**src/rtl/motor_drive_ctrl.sv**
```systemverilog
// motor_drive_ctrl: turns the 4-bit DIR command into left/right H-bridge drive
// (one PWM pin plus forward/reverse enables per wheel). Each wheel's duty slews
// toward a target and polarity reversals pass through a dead time with both
// enables low.
// Optional feature macro: SOFT_RAMP_EN. When defined, duty moves RAMP_STEP per
// ramp tick (one tick every RAMP_DIV cycles). When undefined, duty jumps to its
// goal on the next cycle; the dead time on reversal is kept either way.
module motor_drive_ctrl #(
  parameter int PWM_PERIOD = 1000,
  parameter int FULL_DUTY  = 1000,
  parameter int VEER_DUTY  = 600,
  parameter int PIVOT_DUTY = 700,
  parameter int RAMP_DIV   = 5000,
  parameter int RAMP_STEP  = 10,
  parameter int DEADTIME   = 50000
) (
  input  logic       clk,
  input  logic       rst,
  input  logic [3:0] dir_code,
  input  logic       direction,
  output logic       l_pwm,
  output logic       l_fwd,
  output logic       l_rev,
  output logic       r_pwm,
  output logic       r_fwd,
  output logic       r_rev,
  output logic       moving
);
  localparam int DW = $clog2(PWM_PERIOD + 1);
  localparam int NW = 2;  // wheel 0 = left, wheel 1 = right
  localparam logic POL_FWD = 1'b0;
  localparam logic POL_REV = 1'b1;
  localparam logic [DW-1:0] FULL_D   = DW'(FULL_DUTY);
  localparam logic [DW-1:0] VEER_D   = DW'(VEER_DUTY);
  localparam logic [DW-1:0] PIVOT_D  = DW'(PIVOT_DUTY);
  localparam logic [DW-1:0] LAST_CNT = DW'(PWM_PERIOD - 1);

  typedef struct packed {
    logic [DW-1:0] duty;
    logic          pol;
  } tgt_t;

  logic [DW-1:0] pwm_cnt_q, pwm_cnt_d;
  logic          pwm_wrap;
  logic          moving_q, moving_d;
  tgt_t          fl, fr;
  tgt_t [NW-1:0] tgt;

  logic [NW-1:0]         pwm, fwd, rev;
  logic [NW-1:0][DW-1:0] cur_duty;

  // Shared PWM carrier counter, 0..PWM_PERIOD-1
  always_comb begin
    pwm_wrap  = (pwm_cnt_q == LAST_CNT);
    pwm_cnt_d = pwm_wrap ? '0 : pwm_cnt_q + 1'b1;
  end

`ifdef SOFT_RAMP_EN
  localparam int RW = $clog2(RAMP_DIV + 1);
  localparam logic [RW-1:0] RAMP_LAST = RW'(RAMP_DIV - 1);

  logic [RW-1:0] ramp_cnt_q, ramp_cnt_d;
  logic          ramp_tick;

  // Free-running ramp divider; tick is its terminal count
  always_comb begin
    ramp_tick  = (ramp_cnt_q == RAMP_LAST);
    ramp_cnt_d = ramp_tick ? '0 : ramp_cnt_q + 1'b1;
  end

  // Ramp divider register
  always_ff @(posedge clk or negedge rst) begin
    if (!rst) ramp_cnt_q <= '0;
    else      ramp_cnt_q <= ramp_cnt_d;
  end
`endif

  // Target table: forward-motion L/R targets, then mirrored and inverted when backing up
  always_comb begin
    fl = '{duty: '0, pol: POL_FWD};
    fr = '{duty: '0, pol: POL_FWD};
    case (dir_code)
      4'b0000: begin fl.duty = FULL_D;  fr.duty = FULL_D;  end  // PROCEED
      4'b1001: begin fl.duty = FULL_D;  fr.duty = VEER_D;  end  // VEER_R
      4'b1010: begin fl.duty = FULL_D;                     end  // HARD_R
      4'b1011: begin fl.duty = PIVOT_D; fr.duty = PIVOT_D; fr.pol = POL_REV; end  // NINETY_R
      4'b0101: begin fl.duty = VEER_D;  fr.duty = FULL_D;  end  // VEER_L
      4'b0110: begin                    fr.duty = FULL_D;  end  // HARD_L
      4'b0111: begin fl.duty = PIVOT_D; fl.pol = POL_REV; fr.duty = PIVOT_D; end  // NINETY_L
      default: ;                                                // STOP / undefined
    endcase
    if (direction) begin
      tgt[0] = fl;
      tgt[1] = fr;
    end else begin
      tgt[0] = '{duty: fr.duty, pol: ~fr.pol};
      tgt[1] = '{duty: fl.duty, pol: ~fl.pol};
    end
  end

  for (genvar w = 0; w < NW; w++) begin : g_wheel
    motor_drive_wheel #(
      .DW       (DW),
      .RAMP_STEP(RAMP_STEP),
      .DEADTIME (DEADTIME)
    ) u_wheel (
      .clk     (clk),
      .rst     (rst),
`ifdef SOFT_RAMP_EN
      .tick    (ramp_tick),
`endif
      .pwm_cnt (pwm_cnt_q),
      .pwm_wrap(pwm_wrap),
      .tgt_duty(tgt[w].duty),
      .tgt_pol (tgt[w].pol),
      .pwm     (pwm[w]),
      .fwd     (fwd[w]),
      .rev     (rev[w]),
      .cur_duty(cur_duty[w])
    );
  end

  // Either wheel carrying non-zero duty counts as moving
  always_comb moving_d = |{cur_duty[0], cur_duty[1]};

  // Carrier counter and moving flag registers
  always_ff @(posedge clk or negedge rst) begin
    if (!rst) begin
      pwm_cnt_q <= '0;
      moving_q  <= 1'b0;
    end else begin
      pwm_cnt_q <= pwm_cnt_d;
      moving_q  <= moving_d;
    end
  end

  assign l_pwm  = pwm[0];
  assign l_fwd  = fwd[0];
  assign l_rev  = rev[0];
  assign r_pwm  = pwm[1];
  assign r_fwd  = fwd[1];
  assign r_rev  = rev[1];
  assign moving = moving_q;

endmodule

// motor_drive_wheel: one H-bridge channel. RUN slews duty toward the goal;
// a polarity change first drains duty to 0, then holds DEAD for DEADTIME
// cycles with both enables low before adopting the new polarity.
module motor_drive_wheel #(
  parameter int DW        = 10,
  parameter int RAMP_STEP = 10,
  parameter int DEADTIME  = 50000
) (
  input  logic          clk,
  input  logic          rst,
`ifdef SOFT_RAMP_EN
  input  logic          tick,
`endif
  input  logic [DW-1:0] pwm_cnt,
  input  logic          pwm_wrap,
  input  logic [DW-1:0] tgt_duty,
  input  logic          tgt_pol,
  output logic          pwm,
  output logic          fwd,
  output logic          rev,
  output logic [DW-1:0] cur_duty
);
  localparam int CW = $clog2(DEADTIME + 1);
  localparam logic [CW-1:0] DEAD_LOAD = CW'(DEADTIME - 1);
  localparam logic [DW-1:0] STEP_D    = DW'(RAMP_STEP);

  typedef enum logic {RUN = 1'b0, DEAD = 1'b1} state_e;

  state_e        state_q, state_d;
  logic [CW-1:0] dead_cnt_q, dead_cnt_d;
  logic [DW-1:0] cur_duty_q, cur_duty_d;
  logic [DW-1:0] applied_q, applied_d;
  logic [DW-1:0] goal;
  logic          cur_pol_q, cur_pol_d, eff_pol;
  logic          pwm_q, pwm_d, fwd_q, fwd_d, rev_q, rev_d;

  // State register
  always_ff @(posedge clk or negedge rst) begin
    if (!rst) begin
      state_q    <= RUN;
      dead_cnt_q <= '0;
      cur_duty_q <= '0;
      cur_pol_q  <= 1'b0;
      applied_q  <= '0;
      pwm_q      <= 1'b0;
      fwd_q      <= 1'b0;
      rev_q      <= 1'b0;
    end else begin
      state_q    <= state_d;
      dead_cnt_q <= dead_cnt_d;
      cur_duty_q <= cur_duty_d;
      cur_pol_q  <= cur_pol_d;
      applied_q  <= applied_d;
      pwm_q      <= pwm_d;
      fwd_q      <= fwd_d;
      rev_q      <= rev_d;
    end
  end

  // Next state: reversal sequencing, polarity latch, duty slew, period-aligned duty update
  always_comb begin
    // a zero-duty target never asks for a reversal
    eff_pol    = (tgt_duty == '0) ? cur_pol_q : tgt_pol;
    state_d    = state_q;
    dead_cnt_d = dead_cnt_q;
    cur_pol_d  = cur_pol_q;
    goal       = '0;
    case (state_q)
      RUN: begin
        goal = (eff_pol == cur_pol_q) ? tgt_duty : '0;
        if ((eff_pol != cur_pol_q) && (cur_duty_q == '0)) begin
          state_d    = DEAD;
          dead_cnt_d = DEAD_LOAD;
        end
      end
      DEAD: begin
        if (dead_cnt_q == '0) begin
          state_d   = RUN;
          cur_pol_d = eff_pol;
        end else begin
          dead_cnt_d = dead_cnt_q - 1'b1;
        end
      end
      default: state_d = RUN;
    endcase
`ifdef SOFT_RAMP_EN
    cur_duty_d = cur_duty_q;
    if (tick) begin
      if (goal > cur_duty_q)
        cur_duty_d = ((goal - cur_duty_q) > STEP_D) ? cur_duty_q + STEP_D : goal;
      else if (goal < cur_duty_q)
        cur_duty_d = ((cur_duty_q - goal) > STEP_D) ? cur_duty_q - STEP_D : goal;
    end
`else
    cur_duty_d = goal;
`endif
    // only take a new duty at the period boundary so no pulse is truncated
    applied_d = pwm_wrap ? cur_duty_q : applied_q;
  end

  // Output decode: PWM compare and exclusive polarity enables, all gated off in DEAD
  always_comb begin
    pwm_d = (state_q == RUN) && (pwm_cnt < applied_q);
    fwd_d = (state_q == RUN) && !cur_pol_q && (cur_duty_q != '0);
    rev_d = (state_q == RUN) &&  cur_pol_q && (cur_duty_q != '0);
  end

  assign pwm      = pwm_q;
  assign fwd      = fwd_q;
  assign rev      = rev_q;
  assign cur_duty = cur_duty_q;

endmodule

```
**config.mk**
```make
export PLATFORM = ihp-sg13g2
export DESIGN_NAME = motor_drive_ctrl
export DESIGN_NICKNAME = d
export VERILOG_FILES = /design/src/rtl/motor_drive_ctrl.sv
export SDC_FILE = /design/constraint.sdc
export NUM_CORES = 1
export LEC_CHECK = 0
export BUFFER_PORTS_ARGS = -buffer_cell sg13g2_buf_2
export CAP_MARGIN = 20
export CORE_MARGIN = 20
export CORE_UTILIZATION = 50
export DETAILED_ROUTE_END_ITERATION = 8
export HOLD_SLACK_MARGIN = 0.12
export PLACE_DENSITY = 0.7
export SLEW_MARGIN = 20
export SYNTH_ARGS = -nofsm -noshare
export SYNTH_HDL_FRONTEND = slang
export SYNTH_SLANG_ARGS = --single-unit
```
**constraint.sdc**
```tcl
create_clock -name clk -period 1.55 [get_ports clk]
set_clock_uncertainty 0.1 [all_clocks]
set_input_delay 0.0775 -clock clk [delete_from_list [all_inputs] [get_ports clk]]
set_output_delay 0.0775 -clock clk [all_outputs]
set_load 0.005 [all_outputs]
```
# --- After elaboration in Yosys (flattened, before gate mapping) ---
# Index checks and enable logic that the tools add are counted.
op_classes:
  n_addsub: 3
  bitwise: 4
  n_lt_le_gt_ge: 2
  mux: 24
  reduce_logical: 31
  n_eq_ne: 15
op_table:
  columns: ["op", "count"]
  rows:
  - ["$mux W16", 4]
  - ["$pmux W16 S2", 2]
  - ["$pmux W10 S3", 2]
  - ["$mux W10", 5]
  - ["$logic_not A10 Y1", 4]
  - ["$logic_not A16 Y1", 2]
  - ["$sub A16 B1 Y16 const B", 2]
  - ["$mux W22", 1]
  - ["$lt A10 B10 Y1", 2]
  - ["$reduce_bool A10 Y1", 2]
  - ["$reduce_or A20 Y1", 1]
  - ["$eq A4 B3 Y1 const B", 3]
  - ["$eq A4 B4 Y1 const B", 3]
  - ["$logic_and A1 B1 Y1", 12]
  - ["$add A10 B1 Y10 const B", 1]
  - ["$eq A10 B10 Y1 const B", 1]
  - ["$mux W1", 8]
  - ["$reduce_and A2 Y1", 4]
  - ["$reduce_or A3 Y1", 2]
  - ["$logic_not A4 Y1", 1]
  - ["$ne A2 B1 Y1 const B", 2]
  - ["$ne A2 B2 Y1 const B", 2]
  - ["$not A1 Y1", 4]
  - ["$pmux W1 S2", 2]
  - ["other kinds (4)", 7]
word_totals:
  ff_bits: 93
  word_cells: 97
  out_inout_bits: 7
  input_bits: 7

# --- Depth between registers and ports, before layout ---
depth:
  ltp_word: 10
  depth_mapped: 9
  ltp_nobuf: 7

# --- Cells and area by module ---
# Synthesis repeated with hierarchy kept, for this count alone.
unflattened:
  hier_cells: 508
  hier_area_um2: 8719.7
by_module_without_submodules:
  columns: ["module", "cells_each", "instances", "area_each_um2", "seq_area_each_um2"]
  rows:
  - ["motor_drive_wheel", 200, 2, 3619.6, 2008.5]
  - ["motor_drive_ctrl", 108, 1, 1480.5, 538.9]

# --- Least setup slack after synthesis ---
# No wires, ideal clock.
synth_timing:
  path_type: "reg2reg"
  from: "register pwm_cnt_q[2]"
  to: "register g_wheel[0].u_wheel.applied_q[3]"
  period_less_slack_ns: 1.339
  setup_slack_ns: 0.211
  path_stages_with_launch: 8
  required_time_ns: 1.332
  arrival_time_ns: 1.120
  setup_ns: 0.118
  n_path_buf: 2
  path_cell_list: "dfrbpq_1 and3_1 and4_1 nand2_1 or3_1 buf_2 buf_4 mux2_1"
synth_between:
  elab_chain_len: 1
synth_lines:
  columns: ["item", "line", "text"]
  rows:
  - ["start: declaration", "43", "logic [DW-1:0] pwm_cnt_q, pwm_cnt_d;"]
  - ["start signal: assignment", "132", "pwm_cnt_q <= pwm_cnt_d;"]
  - ["$eq A10 B10 Y1", "54", "pwm_wrap = (pwm_cnt_q == LAST_CNT);"]
  - ["end signal: assignment", "199", "applied_q <= applied_d;"]
  - ["end: declaration", "178", "logic [DW-1:0] applied_q, applied_d;"]
# Every way passes these cells.
# A chain may end at the register's enable or synchronous reset.

# --- Worst setup path after layout ---
layout_timing:
  from: "input port dir_code[1]"
  to: "register g_wheel[0].u_wheel.dead_cnt_q[3]"
layout_between:
  elab_chain_len: 10
  word_cells_on_any_way: 22
  cone_classes: "eq/ne: 8; mux: 6; bitwise: 1; reduce/logical: 7"
layout_lines:
  columns: ["item", "line", "text"]
  rows:
  - ["start: declaration", "19", "input logic [3:0] dir_code,"]
  - ["$eq A4 B3 Y1, or another cell as far along", "82", "case (dir_code)"]
  - ["$reduce_or A3 Y1 (no source line) / $reduce_or A2 Y1 (equally long branches)", null, null]
  - ["$pmux W10 S3", "82", null]
  - ["$mux W22 (*)", "92", "if (direction) begin"]
  - ["$logic_not A10 Y1", "209", "eff_pol = (tgt_duty == '0) ? cur_pol_q : tgt_pol;"]
  - ["$mux W1 (*)", "209", null]
  - ["$ne A1 B1 Y1 (*)", "217", "if ((eff_pol != cur_pol_q) && (cur_duty_q == '0)) begin"]
  - ["$logic_and A1 B1 Y1 (*)", "217", null]
  - ["$ne A2 B1 Y1 (no source line) (*)", null, null]
  - ["$reduce_and A2 Y1 (no source line) (*)", null, null]
  - ["end signal: assignment", "196", "dead_cnt_q <= dead_cnt_d;"]
  - ["end: declaration", "176", "logic [CW-1:0] dead_cnt_q, dead_cnt_d;"]
# Every way passes the cells marked *; elsewhere a longest branch is shown, timed or not.

==> run_results.csv <==
group,metric,value,unit
logic_synthesis,ys.flop_type,"dfrbpq_1",
cts,cts_tree,"done",
sta,slew_headroom,0.886,
sta,timing.final.ws_setup,84.4,ps
logic_synthesis,ys_seq_area_frac,0.476,
global_routing,grt_pass1_vias,3676,
drt,wl_metal2,6480,um
place,hpwl,9400,um
drt,drtAntennaViolNets,0,
logic_synthesis,synth_top_area_frac,0.476,
cts,clk_path_buf_depth,2,
setup_path,criticalPathCategory,"input port to flip-flop",
die,die_w,166,um
setup_path,slowest_stage,"dlygate4sd3_1",
global_routing,track_usage,0.0648,
place,dp_cells,536,
status,status,"finished with violations",
drt,route.metal4.wl,420,um
global_routing,grt_pass1_wl,21500,um
layout,finalNonFillerCells,570,
logic_synthesis,yosysWarnings,1,
layout,drive_gt1_frac,0.0912,
logic_synthesis,synth_compound_area_frac,0.151,
sta,min_period_over_period,0.946,
layout,multiInputGateArea,0.00367,mm2
die,start_util,0.521,
setup_path,cp-end-kind,"flip-flop",
logic_synthesis,avgSynthCellArea,16.0,um2
layout,fin_util,0.578,
drt,route.metal3.wl,5840,um
logic_synthesis,synth_seq_cells,77,
worst_hold_path,min_path_type,"flip-flop to flip-flop",
pwr,vdd_drop_max,0.0147,V
drt,detail_route.vias_per_cell,6.44,
logic_synthesis,yosys.cell_types.count,35,
logic_synthesis,yosysMostFrequentCell,"dfrbpq_1",
die,num_rows,32,
place,dp_slack,58.8,ps
die,fp.dieH,166,um
drt,first_pass_iters,4,
global_routing,grt_overflow_total,0,
drt,drc_errors,0,
pwr,p_per_area,594,mW/mm2
die,die_area,0.0275,mm2
cts,cts_sinks,77,
setup_path,cp_max_fo,8,
logic_synthesis,postSynthCellCount,497,
logic_synthesis,ys_top_cells_by_count,"77 x dfrbpq_1, 52 x o21ai_1, 35 x nand2b_1",
cts,cts.clk_slew.worst_paths,30,ps
global_routing,antenna_found_initial,0,
sta,fin_tns_setup,0,ps
cts,clock_latency,340,ps
global_routing,grt_max_degree,17,
sta,setup_viol,0,
sta,fmaxAchievable,0.682,GHz
drt,vias,3671,
cts,cts_htree_levels,4,
sta,timing.hold.ws,182,ps
logic_synthesis,synth_largest_area_cell,"dfrbpq_1",
sta,drv_slew,0,
cts,numCtsBuffers,17,
drt,drt_iter0_markers,148,
setup_path,cp_data_required_time,1640,ps
logic_synthesis,syn-num-nets,504,
die,ios,14,
logic_synthesis,synthTopCellsByArea,"dfrbpq_1 48%, o21ai_1 5.9%, mux2_1 4.3%",
die,taps,0,
logic_synthesis,synthSimpleGateAreaFrac,0.241,
sta,fin_crit,1470,ps
sta,max_slew.worst_pin.slew,286,ps
place,io_buffers,13,
logic_synthesis,netlist_area,0.00793,mm2
flow_run,cap_violations,0,
place,place_congestion,0.497,
setup_path,crit_chain,"dlygate4sd3_1 > buf_2 > buf_1 > nor2b_1 > nor2b_1 > a221oi_1 > o21ai_1 > o21ai_1 > buf_2 > a221oi_1",
layout,antennaDiodeCount,0,
setup_path,crit_arrival,1560,ps
sta,drv_fanout,1,
sta,rsz0062_at_grt,"yes",
die,core,0.0152,mm2
status,failed_checks,"max-fanout violations",
drt,wirelength,12700,um
layout,fill_cells,815,
cts,clockRootBuffer,"buf_4",
layout,syn_to_final_growth,10.8,%
logic_synthesis,synth_mux_area_frac,0.0435,
setup_path,critPathLaunchType,"input port",
pwr,p_leak,0.448,uW
setup_path,slowest_delay,360,ps
drt,wire_per_inst,22.4,um
logic_synthesis,synth_comb_area_leader,"simple AND/OR/NAND/NOR gates",
layout,register_area,0.00377,mm2
sta,hold_viol_final,0,
logic_synthesis,synthXorXnorAreaFrac,0.0238,
layout,nets,576,
==> through the flow <==
step	instance area (um2)	total power, uW
3_3_place_gp	8120	3900
3_5_place_dp	8120	3920
4_1_cts	8730	5240
6_report	8790	5220
5_1_grt	8790	5450
2_1_floorplan	7930	3740
==> final timing paths <==
| check | from | endpoint | slack, ps | cells after the start |
|---|---|---|---|---|
| hold reg to reg | pwm_cnt_q[1]$_DFF_PN0_ | pwm_cnt_q[1]$_DFF_PN0_ | 180 | 1 |
| hold / removal | pwm_cnt_q[1]$_DFF_PN0_ | pwm_cnt_q[1]$_DFF_PN0_ | 180 | 1 |
| setup / recovery | dir_code[1] | g_wheel[0].u_wheel.dead_cnt_q[3]$_DFFE_PN0P_ | 80 | 10 |
| min in group asynchronous | rst | g_wheel[1].u_wheel.dead_cnt_q[13]$_DFFE_PN0P_ | 240 | 2 |
| setup reg to reg | pwm_cnt_q[2]$_DFF_PN0_ | g_wheel[1].u_wheel.applied_q[8]$_DFFE_PN0P_ | 100 | 6 |
| max in group asynchronous | rst | g_wheel[0].u_wheel.dead_cnt_q[5]$_DFFE_PN0P_ | 630 | 4 |
==> placed cells by master (no fill, tap or decap), types with 3 or more instances in the layout <==
cell type       n
buf_1          50
nor3_1         26
buf_4           3
or4_1           4
nand3_1        13
a21o_1         12
mux2_1         19
nor4_1          8
nor4_2          3
nand3b_1        5
dfrbpq_1       77
nor2_1         28
buf_2          21
buf_8          16
inv_2           3
xor2_1          7
or3_1           6
nor2b_1        20
a21oi_1        33
xnor2_1         6
inv_1          28
a221oi_1       10
and2_1         12
or2_1           7
nor2_2          3
a22oi_1        12
o21ai_1        52
nand2_1        32
dlygate4sd3_1  12
nand2b_1       35
==> kinds of logic (layout without fill, tap and decap cells) <==
| logic type | count (synthesis) | after routing |
|---|---|---|
| muxes | 19 | 19 |
| AOI/OAI and AO/OA | 119 | 119 |
| buffers and inverters | 60 | 133 |
| DFF | 77 | 77 |
| and+or+nand+nor | 209 | 209 |
| xor gates and xnor gates | 13 | 13 |
==> worst max-delay path, delay by kind of cell <==
kind                   cells  cell delay (ps)
AND/OR/NAND/NOR            2              210
AO/OA/AOI/OAI              4              540
buffers and inverters      4              710
==> area by class of cell <==
cell class	instances	share of cell area
Sequential cell	77	0.429
Clock buffer	17	0.0446
Timing Repair Buffer	85	0.0886
Inverter	28	0.0180
Clock inverter	3	0.00186
Multi-Input combinational cell	360	0.418
==> power by group <==
part	switching, uW	internal [uW]
combinational	404	331
clock	499	783
sequential	174	3030
total	1080	4150
==> state kept, by name, summed over array words and instances, names as in the netlist <==
name and count:
g_wheel.u_wheel.state_q 2, g_wheel.u_wheel.rev 2, g_wheel.u_wheel.dead_cnt_q 32, g_wheel.u_wheel.cur_duty 12, pwm_cnt_q 10, g_wheel.u_wheel.applied_q 12, g_wheel.u_wheel.fwd 2, moving 1
g_wheel.u_wheel.pwm 2, g_wheel.u_wheel.cur_pol_q 2
==> metal layers <==
metal,part of all wire,track usage
Metal2,0.51,0.156
Metal4,0.033,0.000325
Metal5,0,0
Metal3,0.46,0.108
==> timing repair <==
action | in CTS | in global routing
resized for setup | 0 | 10
hold endpoints to repair | 27 | 0
setup buffers | 0 | 2
hold buffers | 12 | 0
endpoints found under the setup margin | 0 | 33
Power figures use the tool's default switching activity.
